[config.mk]
export PLATFORM = ihp-sg13g2
export DESIGN_NAME = adc_spi_capture
export DESIGN_NICKNAME = d
export VERILOG_FILES = /design/src/rtl/adc_capture_pkg.sv /design/src/rtl/adc_sclk_gen.sv /design/src/rtl/adc_spi_capture.sv
export SDC_FILE = /design/constraint.sdc
export NUM_CORES = 1
export LEC_CHECK = 0
export CORE_ASPECT_RATIO = 2
export CORE_MARGIN = 22
export CORE_UTILIZATION = 45
export CTS_CLUSTER_SIZE = 8
export DETAILED_ROUTE_END_ITERATION = 16
export DONT_BUFFER_PORTS = 1
export GPL_ROUTABILITY_DRIVEN = 0
export MAX_ROUTING_LAYER = Metal4
export PLACE_DENSITY = 0.64
export SYNTH_ARGS = -nofsm -noshare
export SYNTH_HDL_FRONTEND = slang
export SYNTH_SLANG_ARGS = --single-unit
[constraint.sdc]
create_clock -name clk -period 5.6 [get_ports clk]
set_input_delay 1.12 -clock clk [delete_from_list [all_inputs] [get_ports clk]]
set_output_delay 1.12 -clock clk [all_outputs]
set_load 0.01 [all_outputs]
[src/rtl/adc_capture_pkg.sv]
// Shared types and constants for the ADC SPI capture block.
package adc_capture_pkg;

  typedef enum logic [1:0] {
    IDLE  = 2'd0,
    CONV  = 2'd1,
    SHIFT = 2'd2,
    DONE  = 2'd3
  } state_t;

  localparam int FRAME_BITS    = 16;                     // bits per ADC word
  localparam int CONVST_CYCLES = 2;                      // convst strobe width
  localparam int AVG_LOG2      = 2;                      // log2 of frames averaged
  localparam int AVG_W         = FRAME_BITS + AVG_LOG2;  // accumulator width

endpackage

[src/rtl/adc_sclk_gen.sv]
// SPI serial clock divider for the ADC readout.
// While en is high, sclk toggles every CLK_DIV cycles starting low. rise/fall
// are single-cycle enables asserted in the cycle before sclk changes, so the
// consumer acts on the same clk edge that moves sclk. edges_done goes high once
// FRAME_BITS rising edges have been issued in the current frame.
module adc_sclk_gen
  import adc_capture_pkg::*;
#(
  parameter int CLK_DIV = 4
) (
  input  logic clk,
  input  logic rst,
  input  logic en,
  output logic sclk,
  output logic rise,
  output logic fall,
  output logic edges_done
);

  logic [7:0] div_cnt;
  logic [4:0] rise_cnt;
  logic       half_end;

  assign half_end   = en && (div_cnt == 8'(CLK_DIV - 1));
  assign rise       = half_end && !sclk;
  assign fall       = half_end && sclk;
  assign edges_done = (rise_cnt == 5'(FRAME_BITS));

  // Half-period divider, sclk toggle and rising-edge counter; all cleared when disabled.
  always_ff @(posedge clk or posedge rst) begin
    if (rst) begin
      div_cnt  <= '0;
      sclk     <= 1'b0;
      rise_cnt <= '0;
    end else if (!en) begin
      div_cnt  <= '0;
      sclk     <= 1'b0;
      rise_cnt <= '0;
    end else begin
      div_cnt <= half_end ? 8'd0 : div_cnt + 8'd1;
      if (half_end) sclk <= ~sclk;
      if (rise) rise_cnt <= rise_cnt + 5'd1;
    end
  end

endmodule

[src/rtl/adc_spi_capture.sv]
// Periodic ADC conversion trigger and 16-bit SPI readout.
// A period counter fires a trigger every SAMPLE_PERIOD cycles while sample_en
// is high. Each accepted trigger runs CONV (convst strobe, conversion wait),
// SHIFT (cs_n low, 16 sclk periods, sdo captured MSB first on sclk rise) and
// DONE (publish the word and pulse adc_ready). Triggers arriving while a frame
// is active are dropped and flagged in missed_trig.
// Trigger-to-ready latency: 2 (trigger register + IDLE->CONV) + CONV_CYCLES
// + 32*CLK_DIV + 1 (DONE) cycles.
// Build option: define ADC_AVG_EN to average 4 frames per adc_ready.
module adc_spi_capture
  import adc_capture_pkg::*;
#(
  parameter int CLK_DIV       = 4,
  parameter int CONV_CYCLES   = 40,
  parameter int SAMPLE_PERIOD = 200
) (
  input  logic        clk,
  input  logic        rst,
  input  logic        sample_en,
  input  logic        adc_sdo,
  output logic        adc_convst,
  output logic        adc_cs_n,
  output logic        adc_sclk,
  output logic [15:0] adc_data,
  output logic        adc_ready,
  output logic        missed_trig
);

  localparam int PER_W = $clog2(SAMPLE_PERIOD);

  state_t                  state, state_next;
  logic [PER_W-1:0]        per_cnt;
  logic                    trig;
  logic [15:0]             conv_cnt;
  logic [FRAME_BITS-1:0]   shreg;
  logic                    sclk_rise, sclk_fall, sclk_edges_done;
  logic                    shift_end;

  adc_sclk_gen #(
    .CLK_DIV(CLK_DIV)
  ) u_sclk (
    .clk        (clk),
    .rst        (rst),
    .en         (state == SHIFT),
    .sclk       (adc_sclk),
    .rise       (sclk_rise),
    .fall       (sclk_fall),
    .edges_done (sclk_edges_done)
  );

  // Frame ends on the falling edge that follows the 16th rising edge.
  assign shift_end  = sclk_fall && sclk_edges_done;
  assign adc_convst = (state == CONV) && (conv_cnt < 16'(CONVST_CYCLES));
  assign adc_cs_n   = (state != SHIFT);

  // Period counter and registered trigger; counter parks at 0 while disabled.
  always_ff @(posedge clk or posedge rst) begin
    if (rst) begin
      per_cnt <= '0;
      trig    <= 1'b0;
    end else if (!sample_en) begin
      per_cnt <= '0;
      trig    <= 1'b0;
    end else begin
      trig    <= (per_cnt == '0);
      per_cnt <= (per_cnt == PER_W'(SAMPLE_PERIOD - 1)) ? '0 : per_cnt + PER_W'(1);
    end
  end

  // State register.
  always_ff @(posedge clk or posedge rst) begin
    if (rst) state <= IDLE;
    else     state <= state_next;
  end

  // Next-state logic.
  always_comb begin
    state_next = state;
    case (state)
      IDLE:    if (trig) state_next = CONV;
      CONV:    if (conv_cnt == 16'(CONV_CYCLES - 1)) state_next = SHIFT;
      SHIFT:   if (shift_end) state_next = DONE;
      DONE:    state_next = IDLE;
      default: state_next = IDLE;
    endcase
  end

  // Conversion wait counter, running only in CONV.
  always_ff @(posedge clk or posedge rst) begin
    if (rst)                conv_cnt <= '0;
    else if (state == CONV) conv_cnt <= conv_cnt + 16'd1;
    else                    conv_cnt <= '0;
  end

  // Serial capture, MSB first, on each sclk rising edge.
  always_ff @(posedge clk or posedge rst) begin
    if (rst)            shreg <= '0;
    else if (sclk_rise) shreg <= {shreg[FRAME_BITS-2:0], adc_sdo};
  end

  // Sticky dropped-trigger flag; sample_en low clears it.
  always_ff @(posedge clk or posedge rst) begin
    if (rst)                         missed_trig <= 1'b0;
    else if (!sample_en)             missed_trig <= 1'b0;
    else if (trig && state != IDLE)  missed_trig <= 1'b1;
  end

`ifdef ADC_AVG_EN
  logic [AVG_W-1:0]    sum;
  logic [AVG_W-1:0]    sum_next;
  logic [AVG_LOG2-1:0] frame_cnt;

  assign sum_next = sum + AVG_W'(shreg);

  // Accumulate 4 frames, publish the truncated mean, then restart the sum.
  always_ff @(posedge clk or posedge rst) begin
    if (rst) begin
      sum       <= '0;
      frame_cnt <= '0;
      adc_data  <= '0;
      adc_ready <= 1'b0;
    end else begin
      adc_ready <= 1'b0;
      if (state == DONE) begin
        if (&frame_cnt) begin
          adc_data  <= sum_next[AVG_W-1:AVG_LOG2];
          adc_ready <= 1'b1;
          sum       <= '0;
          frame_cnt <= '0;
        end else begin
          sum       <= sum_next;
          frame_cnt <= frame_cnt + 1'b1;
        end
      end else if (!sample_en) begin
        sum       <= '0;
        frame_cnt <= '0;
      end
    end
  end
`else
  // Publish every completed frame.
  always_ff @(posedge clk or posedge rst) begin
    if (rst) begin
      adc_data  <= '0;
      adc_ready <= 1'b0;
    end else begin
      adc_ready <= (state == DONE);
      if (state == DONE) adc_data <= shreg;
    end
  end
`endif

endmodule

==> results.json, run 1 <==
{
  "coreArea_sq_um": 12880,
  "post-dp-hpwl_um": 6121,
  "ctsLongestPathBuffers": 2,
  "wl_per_cell_um": 27.26,
  "hp-start": "per_cnt[0]",
  "crit_path_max_fanout": 6,
  "grt_pass1_vias": 2132,
  "p_per_area_nw_per_um2": 210.4,
  "grt_overflow": 0,
  "vias": 2013,
  "htreeDepth": 4,
  "fin_worst_skew_ns": 0.004499,
  "n_antenna_cell": 0,
  "postCtsSetupBuffers": 0,
  "worst_setup_path_start_kind": "flip-flop",
  "grt_use_metal4": 0,
  "io_buffers": 0,
  "finalCritPeriodShare": 0.4158,
  "drtIter0Drc": 87,
  "routed_wl_um": 8369,
  "fp.dieH_um": 206.8,
  "cp-end-kind": "output pin",
  "drt_pre_antenna_iters": 4,
  "fin_ws_ns": 3.271,
  "cp-startpoint": "conv_cnt[11]",
  "r2r_start": "u_sclk.div_cnt[4]",
  "synth_area_leaders": "dfrbpq_1 (62%), mux2_1 (9.7%), xnor2_1 (5.4%)",
  "start_util": 0.4632,
  "relSlewSlack": 0.8854,
  "p_total_mw": 1.423,
  "yosysSeqAreaShare": 0.6159,
  "final_util": 0.5251,
  "final_cells": 307,
  "fp.dieW_um": 125.4,
  "postSynthCellCount": 276,
  "path_common_cell": "nor4_1",
  "fanout_violations": 1,
  "netlist_top_cells_count": "dfrbpq_1 (75), nor2_1 (35), mux2_1 (32), xnor2_1 (22), nor4_1 (13)",
  "ff2ff_path_depth": 6,
  "cp.arrival_ns": 1.21,
  "cts_sinks": 75,
  "synth_top_cell_area_share": 0.6159,
  "hold_class": "reg -> reg",
  "violations": "fanout limit",
  "critical_path.slowest_cell": "nor4_1",
  "grt_antenna_before_repair": 0,
  "synth_nets": 280,
  "num_rows": 42,
  "cap_violations": 0,
  "nWellTaps": 0,
  "place_ws_ns": 3.472,
  "yosysMostFrequentCell": "dfrbpq_1",
  "regToRegEndpoint": "shreg[2]",
  "root_buffer": "buf_8",
  "drive_gt1_frac": 0.06189,
  "n_fill_cell": 695,
  "syn-cell-area_sq_um": 5966,
  "worstSkewPairLatency_ns": 0.29,
  "place_inst": 285,
  "status": "complete, but fails checks",
  "ys.flop_type": "dfrbpq_1",
  "dieArea_sq_um": 25940,
  "cts_tree": "built",
  "ir_drop_mv": 1.612,
  "rsz0062_at_grt": "false",
  "ys_ff_latch": 75,
  "use_metal3": 0.06748,
  "ant_nets": 0,
  "clk_pin_slew_worst_paths_ns": 0.03,
  "tns_ns": 0,
  "worst_pin_slew_ns": 0.2873,
  "grt_max_degree": 17,
  "cts_made_buffers": 17,
  "hold_buffers": 0,
  "viasPerCell": 6.557,
  "period_minus_slack_ns": 2.329,
  "worstSetupPathType": "reg -> out",
  "final_hold_viol_count": 0,
  "yosys.cell_types.count": 28,
  "max_clock_freq_ghz": 0.4294,
  "cts_resized": 0,
  "hold_depth": 1,
  "finalMaxSlewViolations": 0,
  "grt_pass1_wl_um": 13840,
  "crit_chain": "nor4_1, nand3_1, or2_1, nor4_1",
  "gr-max-usage-layer": "Metal2",
  "drc": 0,
  "nets": 308,
  "holdPathEnd": "per_cnt[0]",
  "io_pins": 25,
  "syn_to_final_growth_pct": 13.35,
  "slowest_delay_ns": 0.24,
  "grt_usage": 0.06850,
  "synth_top_area_cell": "dfrbpq_1",
  "power.leakage_nw": 423.7,
  "postSynthAreaPerCell_sq_um": 21.62,
  "yosys_warnings": 1,
  "ff_latch_area_sq_um": 3674,
  "grtUsagemetal2": 0.1384,
  "multi_input_comb_area_sq_um": 2123,
  "setup_viol": 0,
  "rrSetupSlack_ns": 3.96,
  "cp.required_ns": 4.48
}
[flip-flops by register name, indices dropped and copies added, names as in the netlist]
| signal | flops |
|---|---|
| shreg | 16 |
| adc_data | 16 |
| u_sclk.div_cnt | 8 |
| per_cnt | 8 |
| missed_trig | 1 |
| state | 2 |
| adc_ready | 1 |
| u_sclk.sclk | 1 |
| trig | 1 |
| u_sclk.rise_cnt | 5 |
| conv_cnt | 16 |
[power breakdown]
group	switching (mW)	total (mW)	internal (mW)
Sequential	0.0175	0.772	0.754
Combinational	0.0274	0.0490	0.0216
Clock	0.172	0.602	0.429
[cells by family after synthesis]
group | after synthesis | synth area share
xor+xnor | 33 | 0.08029
flops | 75 | 0.6159
compound gates | 9 | 0.01398
simple gates | 108 | 0.1642
mux | 32 | 0.09732
buf+inv | 19 | 0.02828
[layer usage]
layer	vias up	wire length, um
Metal1	1061	-
Metal2	916	4993
Metal3	36	3236
Metal4	0	139
Metal5	-	0
[worst max-delay path, delay by kind of cell (launching register included)]
family | cells | cell delay [ns]
flops | 1 | 0.22
simple gates | 4 | 0.71
[through the flow]
step                hold WS [ns]  instance area [sq um]
finish                    0.3036                   6762
global route              0.3299                   6762
CTS                       0.3050                   6762
detailed placement        0.2962                   5986
global placement          0.2970                   5986
floorplan                 0.2688                   5966
[how the worst max path moves through the flow]
stage,slack (ns),depth (start not counted),endpoint
6_report,3.27,4,adc_convst
5_1_grt,3.09,4,adc_convst
4_1_cts,3.22,4,adc_convst
3_5_place_dp,3.47,4,per_cnt[3]
3_3_place_gp,3.52,4,shreg[5]
2_1_floorplan,2.97,1,adc_data[0]
[layout make-up]
class	count	area share
inverter	8	0.006439
multi-input combinational	182	0.3139
timing repair buffer	20	0.02146
clock buffer	17	0.1108
sequential	75	0.5433
clock inverter	5	0.004025
[cells in the final DEF (no fill, tap or decap)]
cell type	instances
a22oi_1	1
nor2b_1	2
and2_1	8
buf_16	16
xor2_1	11
nand2b_1	4
nor4_2	1
and4_1	1
mux2_1	32
or2_1	2
nand3b_1	1
nor4_1	13
xnor2_1	22
inv_1	13
o21ai_1	6
buf_8	1
dfrbpq_1	75
and3_1	2
or3_1	1
nand4_1	9
nand2_1	11
nor3_1	7
nor2_1	35
nand2b_2	1
buf_1	20
or4_1	1
nand3_1	9
a21oi_1	2
No activity file was read; power rests on OpenSTA's default activity.
==> inputs of run 2 (changes only) <==
Clock period 5.6 ns to 2.2 ns, I/O delays scaled along.
==> results.json, run 2 (synthesis gave the netlist of run 1 again) <==
{
  "internal_power_mw": 3.068,
  "swShare": 0.1538,
  "final_util": 0.5256,
  "combPwrFrac": 0.035,
  "crit_chain": "nor4_1, nand3_1, or2_1, nor4_1",
  "cts_tree": "built",
  "max_clock_freq_ghz": 0.6015,
  "critical_path.slowest_cell": "nor4_1",
  "nets": 309,
  "reg.largest.list": "adc_data (16), conv_cnt (16), shreg (16)",
  "period_minus_slack_ns": 1.663,
  "switchingPower_uw": 557.6,
  "ff_latch_area_sq_um": 3674,
  "dieArea_sq_um": 25940,
  "hold_class": "in -> reg",
  "clkPwrFrac": 0.423,
  "holdPathEnd": "per_cnt[5]",
  "wl_per_cell_um": 27.94,
  "placed_cell_area_sq_um": 5993,
  "htreeDepth": 4,
  "io_pins": 25,
  "hold_depth": 1,
  "postCtsSetupBuffers": 0,
  "cts_sinks": 75,
  "io_buffers": 0,
  "drc": 0,
  "clk_pin_slew_worst_paths_ns": 0.03,
  "rrSetupSlack_ns": 0.78,
  "n_fill_cell": 690,
  "holdWs_ns": 0.2334,
  "drive_gt1_frac": 0.06169,
  "syn_to_final_growth_pct": 13.47,
  "start_util": 0.4632,
  "coreArea_sq_um": 12880,
  "hold_buffers": 0,
  "most-common-layout-cells": "dfrbpq_1 (75), nor2_1 (35), mux2_1 (32)",
  "power.leakage_nw": 425.4,
  "viasPerCell": 6.487,
  "drt_pre_antenna_iters": 4,
  "cp_top_family": "simple AND/OR/NAND/NOR gates",
  "crit_path_max_fanout": 5,
  "seqPwrFrac": 0.542,
  "worstSkewPairLatency_ns": 0.29,
  "relSlewSlack": 0.8577,
  "cp-end-kind": "output pin",
  "drtIter0Drc": 76,
  "grt_antenna_before_repair": 0,
  "ant_nets": 0,
  "routed_wl_um": 8604,
  "post-dp-hpwl_um": 6395,
  "violations": "fanout limit",
  "worst_pin_slew_ns": 0.3568,
  "grt_pass1_vias": 2029,
  "p_per_area_nw_per_um2": 535.6,
  "grt_usage": 0.06883,
  "final_hold_viol_count": 0,
  "crit_buf_inv": 0,
  "finish.instance_area_sq_um": 6770,
  "hp-start": "sample_en",
  "cts_made_buffers": 17,
  "regToRegEndpoint": "shreg[7]",
  "mostFrequentLayoutCell": "dfrbpq_1",
  "cts_resized": 0,
  "fp.dieH_um": 206.8,
  "rsz0062_at_grt": "false",
  "nWellTaps": 0,
  "num_rows": 42,
  "grt_overflow": 0,
  "status": "complete, but fails checks",
  "ir_drop_mv": 3.476,
  "ctsLongestPathBuffers": 2,
  "fanout_violations": 1,
  "vias": 1998,
  "setup_viol": 0,
  "worstSetupPathType": "reg -> out",
  "grt_max_degree": 17,
  "n_antenna_cell": 0,
  "r2r_start": "u_sclk.div_cnt[4]",
  "worst_setup_path_start_kind": "flip-flop",
  "fin_worst_skew_ns": 0.005773,
  "cp.required_ns": 1.76,
  "cp.arrival_ns": 1.22,
  "fp.dieW_um": 125.4,
  "slowest_delay_ns": 0.24,
  "path_common_cell": "nor4_1",
  "grt_pass1_wl_um": 13560,
  "ff2ff_path_depth": 5,
  "finalMaxSlewViolations": 0,
  "finalCritPeriodShare": 0.7557,
  "multi_input_comb_area_sq_um": 2123,
  "tns_ns": 0,
  "root_buffer": "buf_8",
  "cap_violations": 0
}
run 2: cell types whose count changed in the layout (fill, tap and decap cells not counted), sizes merged:
cell	change
buf	+1
run 2: how the worst max path moves through the flow:
stage | from | to | depth (start not counted)
finish | conv_cnt[3] | adc_convst | 4
global route | conv_cnt[3] | adc_convst | 4
CTS | conv_cnt[7] | adc_convst | 4
detailed placement | u_sclk.div_cnt[4] | shreg[0] | 5
global placement | u_sclk.div_cnt[4] | shreg[3] | 5
floorplan | rst | adc_data[0] | 1
run 2: routing by layer:
| metal | up-vias | GRT usage | wire [um] |
|---|---|---|---|
| Metal2 | 885 | 0.1444 | 5079 |
| Metal5 | - | - | 0 |
| Metal4 | 0 | 0 | 242 |
| Metal3 | 36 | 0.06377 | 3282 |
| Metal1 | 1077 | - | - |
run 2: final cells by class:
type                    count  area share
repair buffers             21     0.02251
flip-flops and latches     75      0.5427
clock inverters             5    0.004020
multi-input cells         182      0.3136
clock buffers              17      0.1107
inverters                   8    0.006433
run 2: worst reg2reg max path: cells and delay by family, from the launching register on:
family | cells | stage delay (ns)
and+or+nand+nor | 3 | 0.70
muxes | 1 | 0.18
DFF | 1 | 0.21
buffers and inverters | 1 | 0.21
run 2: per-stage QoR:
stage / power, mW / instances / setup WS (ns)
global route: 3.726 / 308 / 0.3774
detailed placement: 2.107 / 286 / 0.7945
floorplan: 2.073 / 276 / 0.2477
global placement: 2.102 / 286 / 0.8312
finish: 3.626 / 308 / 0.5374
CTS: 3.656 / 308 / 0.5016
run 2: power groups by stage:
stage	Clock, mW	Sequential [mW]	Combinational [mW]
2_1_floorplan	0	1.97	0.100
3_3_place_gp	0	1.98	0.124
3_5_place_dp	0	1.98	0.128
4_1_cts	1.56	1.96	0.128
5_1_grt	1.61	1.97	0.145
6_report	1.54	1.96	0.126
==> inputs of run 3 (changes only) <==
Settings changed: ABC_AREA set to 1.
Clock period 2.2 ns to 1.6 ns, I/O delays scaled along.
==> results.json, run 3 <==
{
  "drc": 0,
  "nets": 382,
  "ctsLongestPathBuffers": 2,
  "fp.dieH_um": 204.8,
  "yosys.cell_types.count": 25,
  "crit_path_max_fanout": 4,
  "synth_top_cell_area_share": 0.6314,
  "violations": "fanout limit",
  "yosysSeqAreaShare": 0.6314,
  "yosys_warnings": 1,
  "vias": 2242,
  "root_buffer": "buf_8",
  "htreeDepth": 4,
  "finalCritPeriodShare": 0.9444,
  "metal2Wirelength_um": 5019,
  "synth_nets": 344,
  "ant_nets": 0,
  "yosysMostFrequentCell": "dfrbpq_1",
  "grt_max_degree": 17,
  "wl_per_cell_um": 21.49,
  "routed.top_layer": "Metal4",
  "ys.flop_type": "dfrbpq_1",
  "final_hold_viol_count": 0,
  "finalMaxSlewViolations": 0,
  "most-common-layout-cells": "dfrbpq_1 (75), inv_1 (54), nand2_1 (53)",
  "power.leakage_nw": 417.3,
  "grt_pass1_wl_um": 13620,
  "post-dp-hpwl_um": 6235,
  "worstSkewPairLatency_ns": 0.29,
  "netlist_top_cells_count": "dfrbpq_1 (75), nand2_1 (53), inv_1 (50), nor2_1 (41), o21ai_1 (38)",
  "tns_ns": 0,
  "placed_cell_area_sq_um": 5989,
  "coreArea_sq_um": 12730,
  "grt_pass1_vias": 2261,
  "viasPerCell": 5.885,
  "reg.largest.list": "adc_data (16), conv_cnt (16), shreg (16)",
  "ir_drop_mv": 4.245,
  "postSynthCellCount": 340,
  "worst_pin_slew_ns": 0.2768,
  "cts_made_buffers": 17,
  "fp.dieW_um": 124.4,
  "worst_setup_path_start_kind": "flip-flop",
  "postSynthAreaPerCell_sq_um": 17.11,
  "mostFrequentLayoutCell": "dfrbpq_1",
  "dr_wl_metal3_um": 3083,
  "cts_sinks": 75,
  "io_buffers": 0,
  "ys_ff_latch": 75,
  "setup_viol": 0,
  "dieArea_sq_um": 25480,
  "drtIter0Drc": 112,
  "syn-cell-area_sq_um": 5819,
  "clk_pin_slew_worst_paths_ns": 0.03,
  "routed_wl_um": 8189,
  "cts_tree": "built",
  "drt_pre_antenna_iters": 4,
  "n_antenna_cell": 0,
  "place_inst": 358,
  "cap_violations": 0,
  "cts_resized": 0,
  "p_per_area_nw_per_um2": 785.6,
  "swShare": 0.1603,
  "start_util": 0.4572,
  "fanout_violations": 1,
  "grt_antenna_before_repair": 0,
  "synth_area_leaders": "dfrbpq_1 (63%), nand2_1 (6.6%), o21ai_1 (5.9%)",
  "switchingPower_uw": 853.3,
  "synth_top_area_cell": "dfrbpq_1",
  "cp.required_ns": 1.77,
  "seqPwrFrac": 0.555,
  "status": "complete, but fails checks",
  "drive_gt1_frac": 0.08661,
  "period_minus_slack_ns": 1.511,
  "hold_class": "in -> reg",
  "holdWs_ns": 0.1401,
  "worstSetupPathType": "reg -> reg",
  "cp-end-kind": "flip-flop",
  "wl_metal4_um": 86,
  "internal_power_mw": 4.469,
  "finish.instance_area_sq_um": 6775,
  "clkPwrFrac": 0.393,
  "syn_to_final_growth_pct": 16.43,
  "fin_worst_skew_ns": 0.006077,
  "cp.arrival_ns": 1.68,
  "relSlewSlack": 0.8896,
  "grt_overflow": 0,
  "grt_usage": 0.06737,
  "max_clock_freq_ghz": 0.6618,
  "final_cells": 381,
  "io_pins": 25,
  "rsz0062_at_grt": "false",
  "nWellTaps": 0,
  "combPwrFrac": 0.052,
  "num_rows": 42
}
-- run 3: changes by cell type in the layout (fill, tap and decap cells not counted), moves of 5 or more --
cell,previous run,this run
nand2_1,11,53
inv_1,13,54
o21ai_1,6,38
mux2_1,32,3
nor3_1,7,34
xnor2_1,22,1
xor2_1,11,0
nor4_1,13,4
and2_1,8,0
nand3_1,9,3
nor2_1,35,41
a21oi_1,2,7
nand4_1,9,4
-- run 3: worst paths after layout --
kind                             startpoint      endpoint  slack [ns]  cells past startpoint
worst min register to register   per_cnt[0]    per_cnt[0]        0.27                      1
worst max-delay path            conv_cnt[2]  conv_cnt[15]        0.09                     10
worst max register to register  conv_cnt[2]  conv_cnt[15]        0.09                     10
worst min-delay path                adc_sdo      shreg[0]        0.14                      2
min in group asynchronous               rst   adc_data[4]        0.21                      1
max in group asynchronous               rst    per_cnt[1]        0.93                      3
-- run 3: final cells by class --
cell class                 instances  area [sq um]
clock inverter                     5         27.22
inverter                          51         292.1
clock buffer                      17         749.3
sequential                        75          3674
fill                             677          5951
multi-input combinational        206          1796
timing repair buffer              27         235.9
-- run 3: worst max-delay path, stage by stage, from the launching register on --
cell,delay [ns]
dfrbpq_1,0.25
inv_8,0.04
nor3_2,0.14
nand4_1,0.19
nor3_2,0.17
nand4_1,0.13
buf_2,0.11
nor3_2,0.15
nand2_2,0.09
nand2b_2,0.04
nor2b_2,0.09
-- run 3: stage by stage --
stage / total power [mW] / setup WS [ns] / utilization
2_1_floorplan: 3.164 / 0.2643 / -
3_3_place_gp: 3.243 / 0.1524 / 0.4706
3_5_place_dp: 3.256 / 0.1078 / 0.4706
4_1_cts: 5.362 / 0.07181 / 0.5317
5_1_grt: 5.507 / 0.002526 / 0.5324
6_report: 5.323 / 0.08902 / 0.5324
-- run 3: kinds of logic (layout without fill, tap and decap cells) --
| logic type | Yosys count | in the layout | synth area share |
|---|---|---|---|
| flops | 75 | 75 | 0.6314 |
| compound gates | 45 | 45 | 0.07016 |
| mux | 3 | 3 | 0.009355 |
| xor+xnor | 1 | 1 | 0.002495 |
| simple gates | 157 | 157 | 0.2267 |
| buf+inv | 59 | 100 | 0.05987 |
-- run 3: metal layers --
layer   vias to the layer above  global-route usage
Metal1                     1237                   -
Metal2                      979              0.1384
Metal3                       26             0.06462
Metal4                        0                   0
Metal5                        -                   -
-- run 3: timing repair --
action / 4_1_cts / 5_1_grt
setup buffers: 0 / 1
hold buffers: 0 / 0
endpoints found under the setup margin: 0 / 2
-- run 3: power groups by stage --
stage | logic [mW] | registers (mW) | clock network, mW
after CTS | 0.281 | 2.96 | 2.12
after global routing | 0.327 | 2.98 | 2.20
after detailed placement | 0.278 | 2.98 | 0
final | 0.278 | 2.95 | 2.09
after global placement | 0.271 | 2.97 | 0
after floorplan | 0.221 | 2.94 | 0
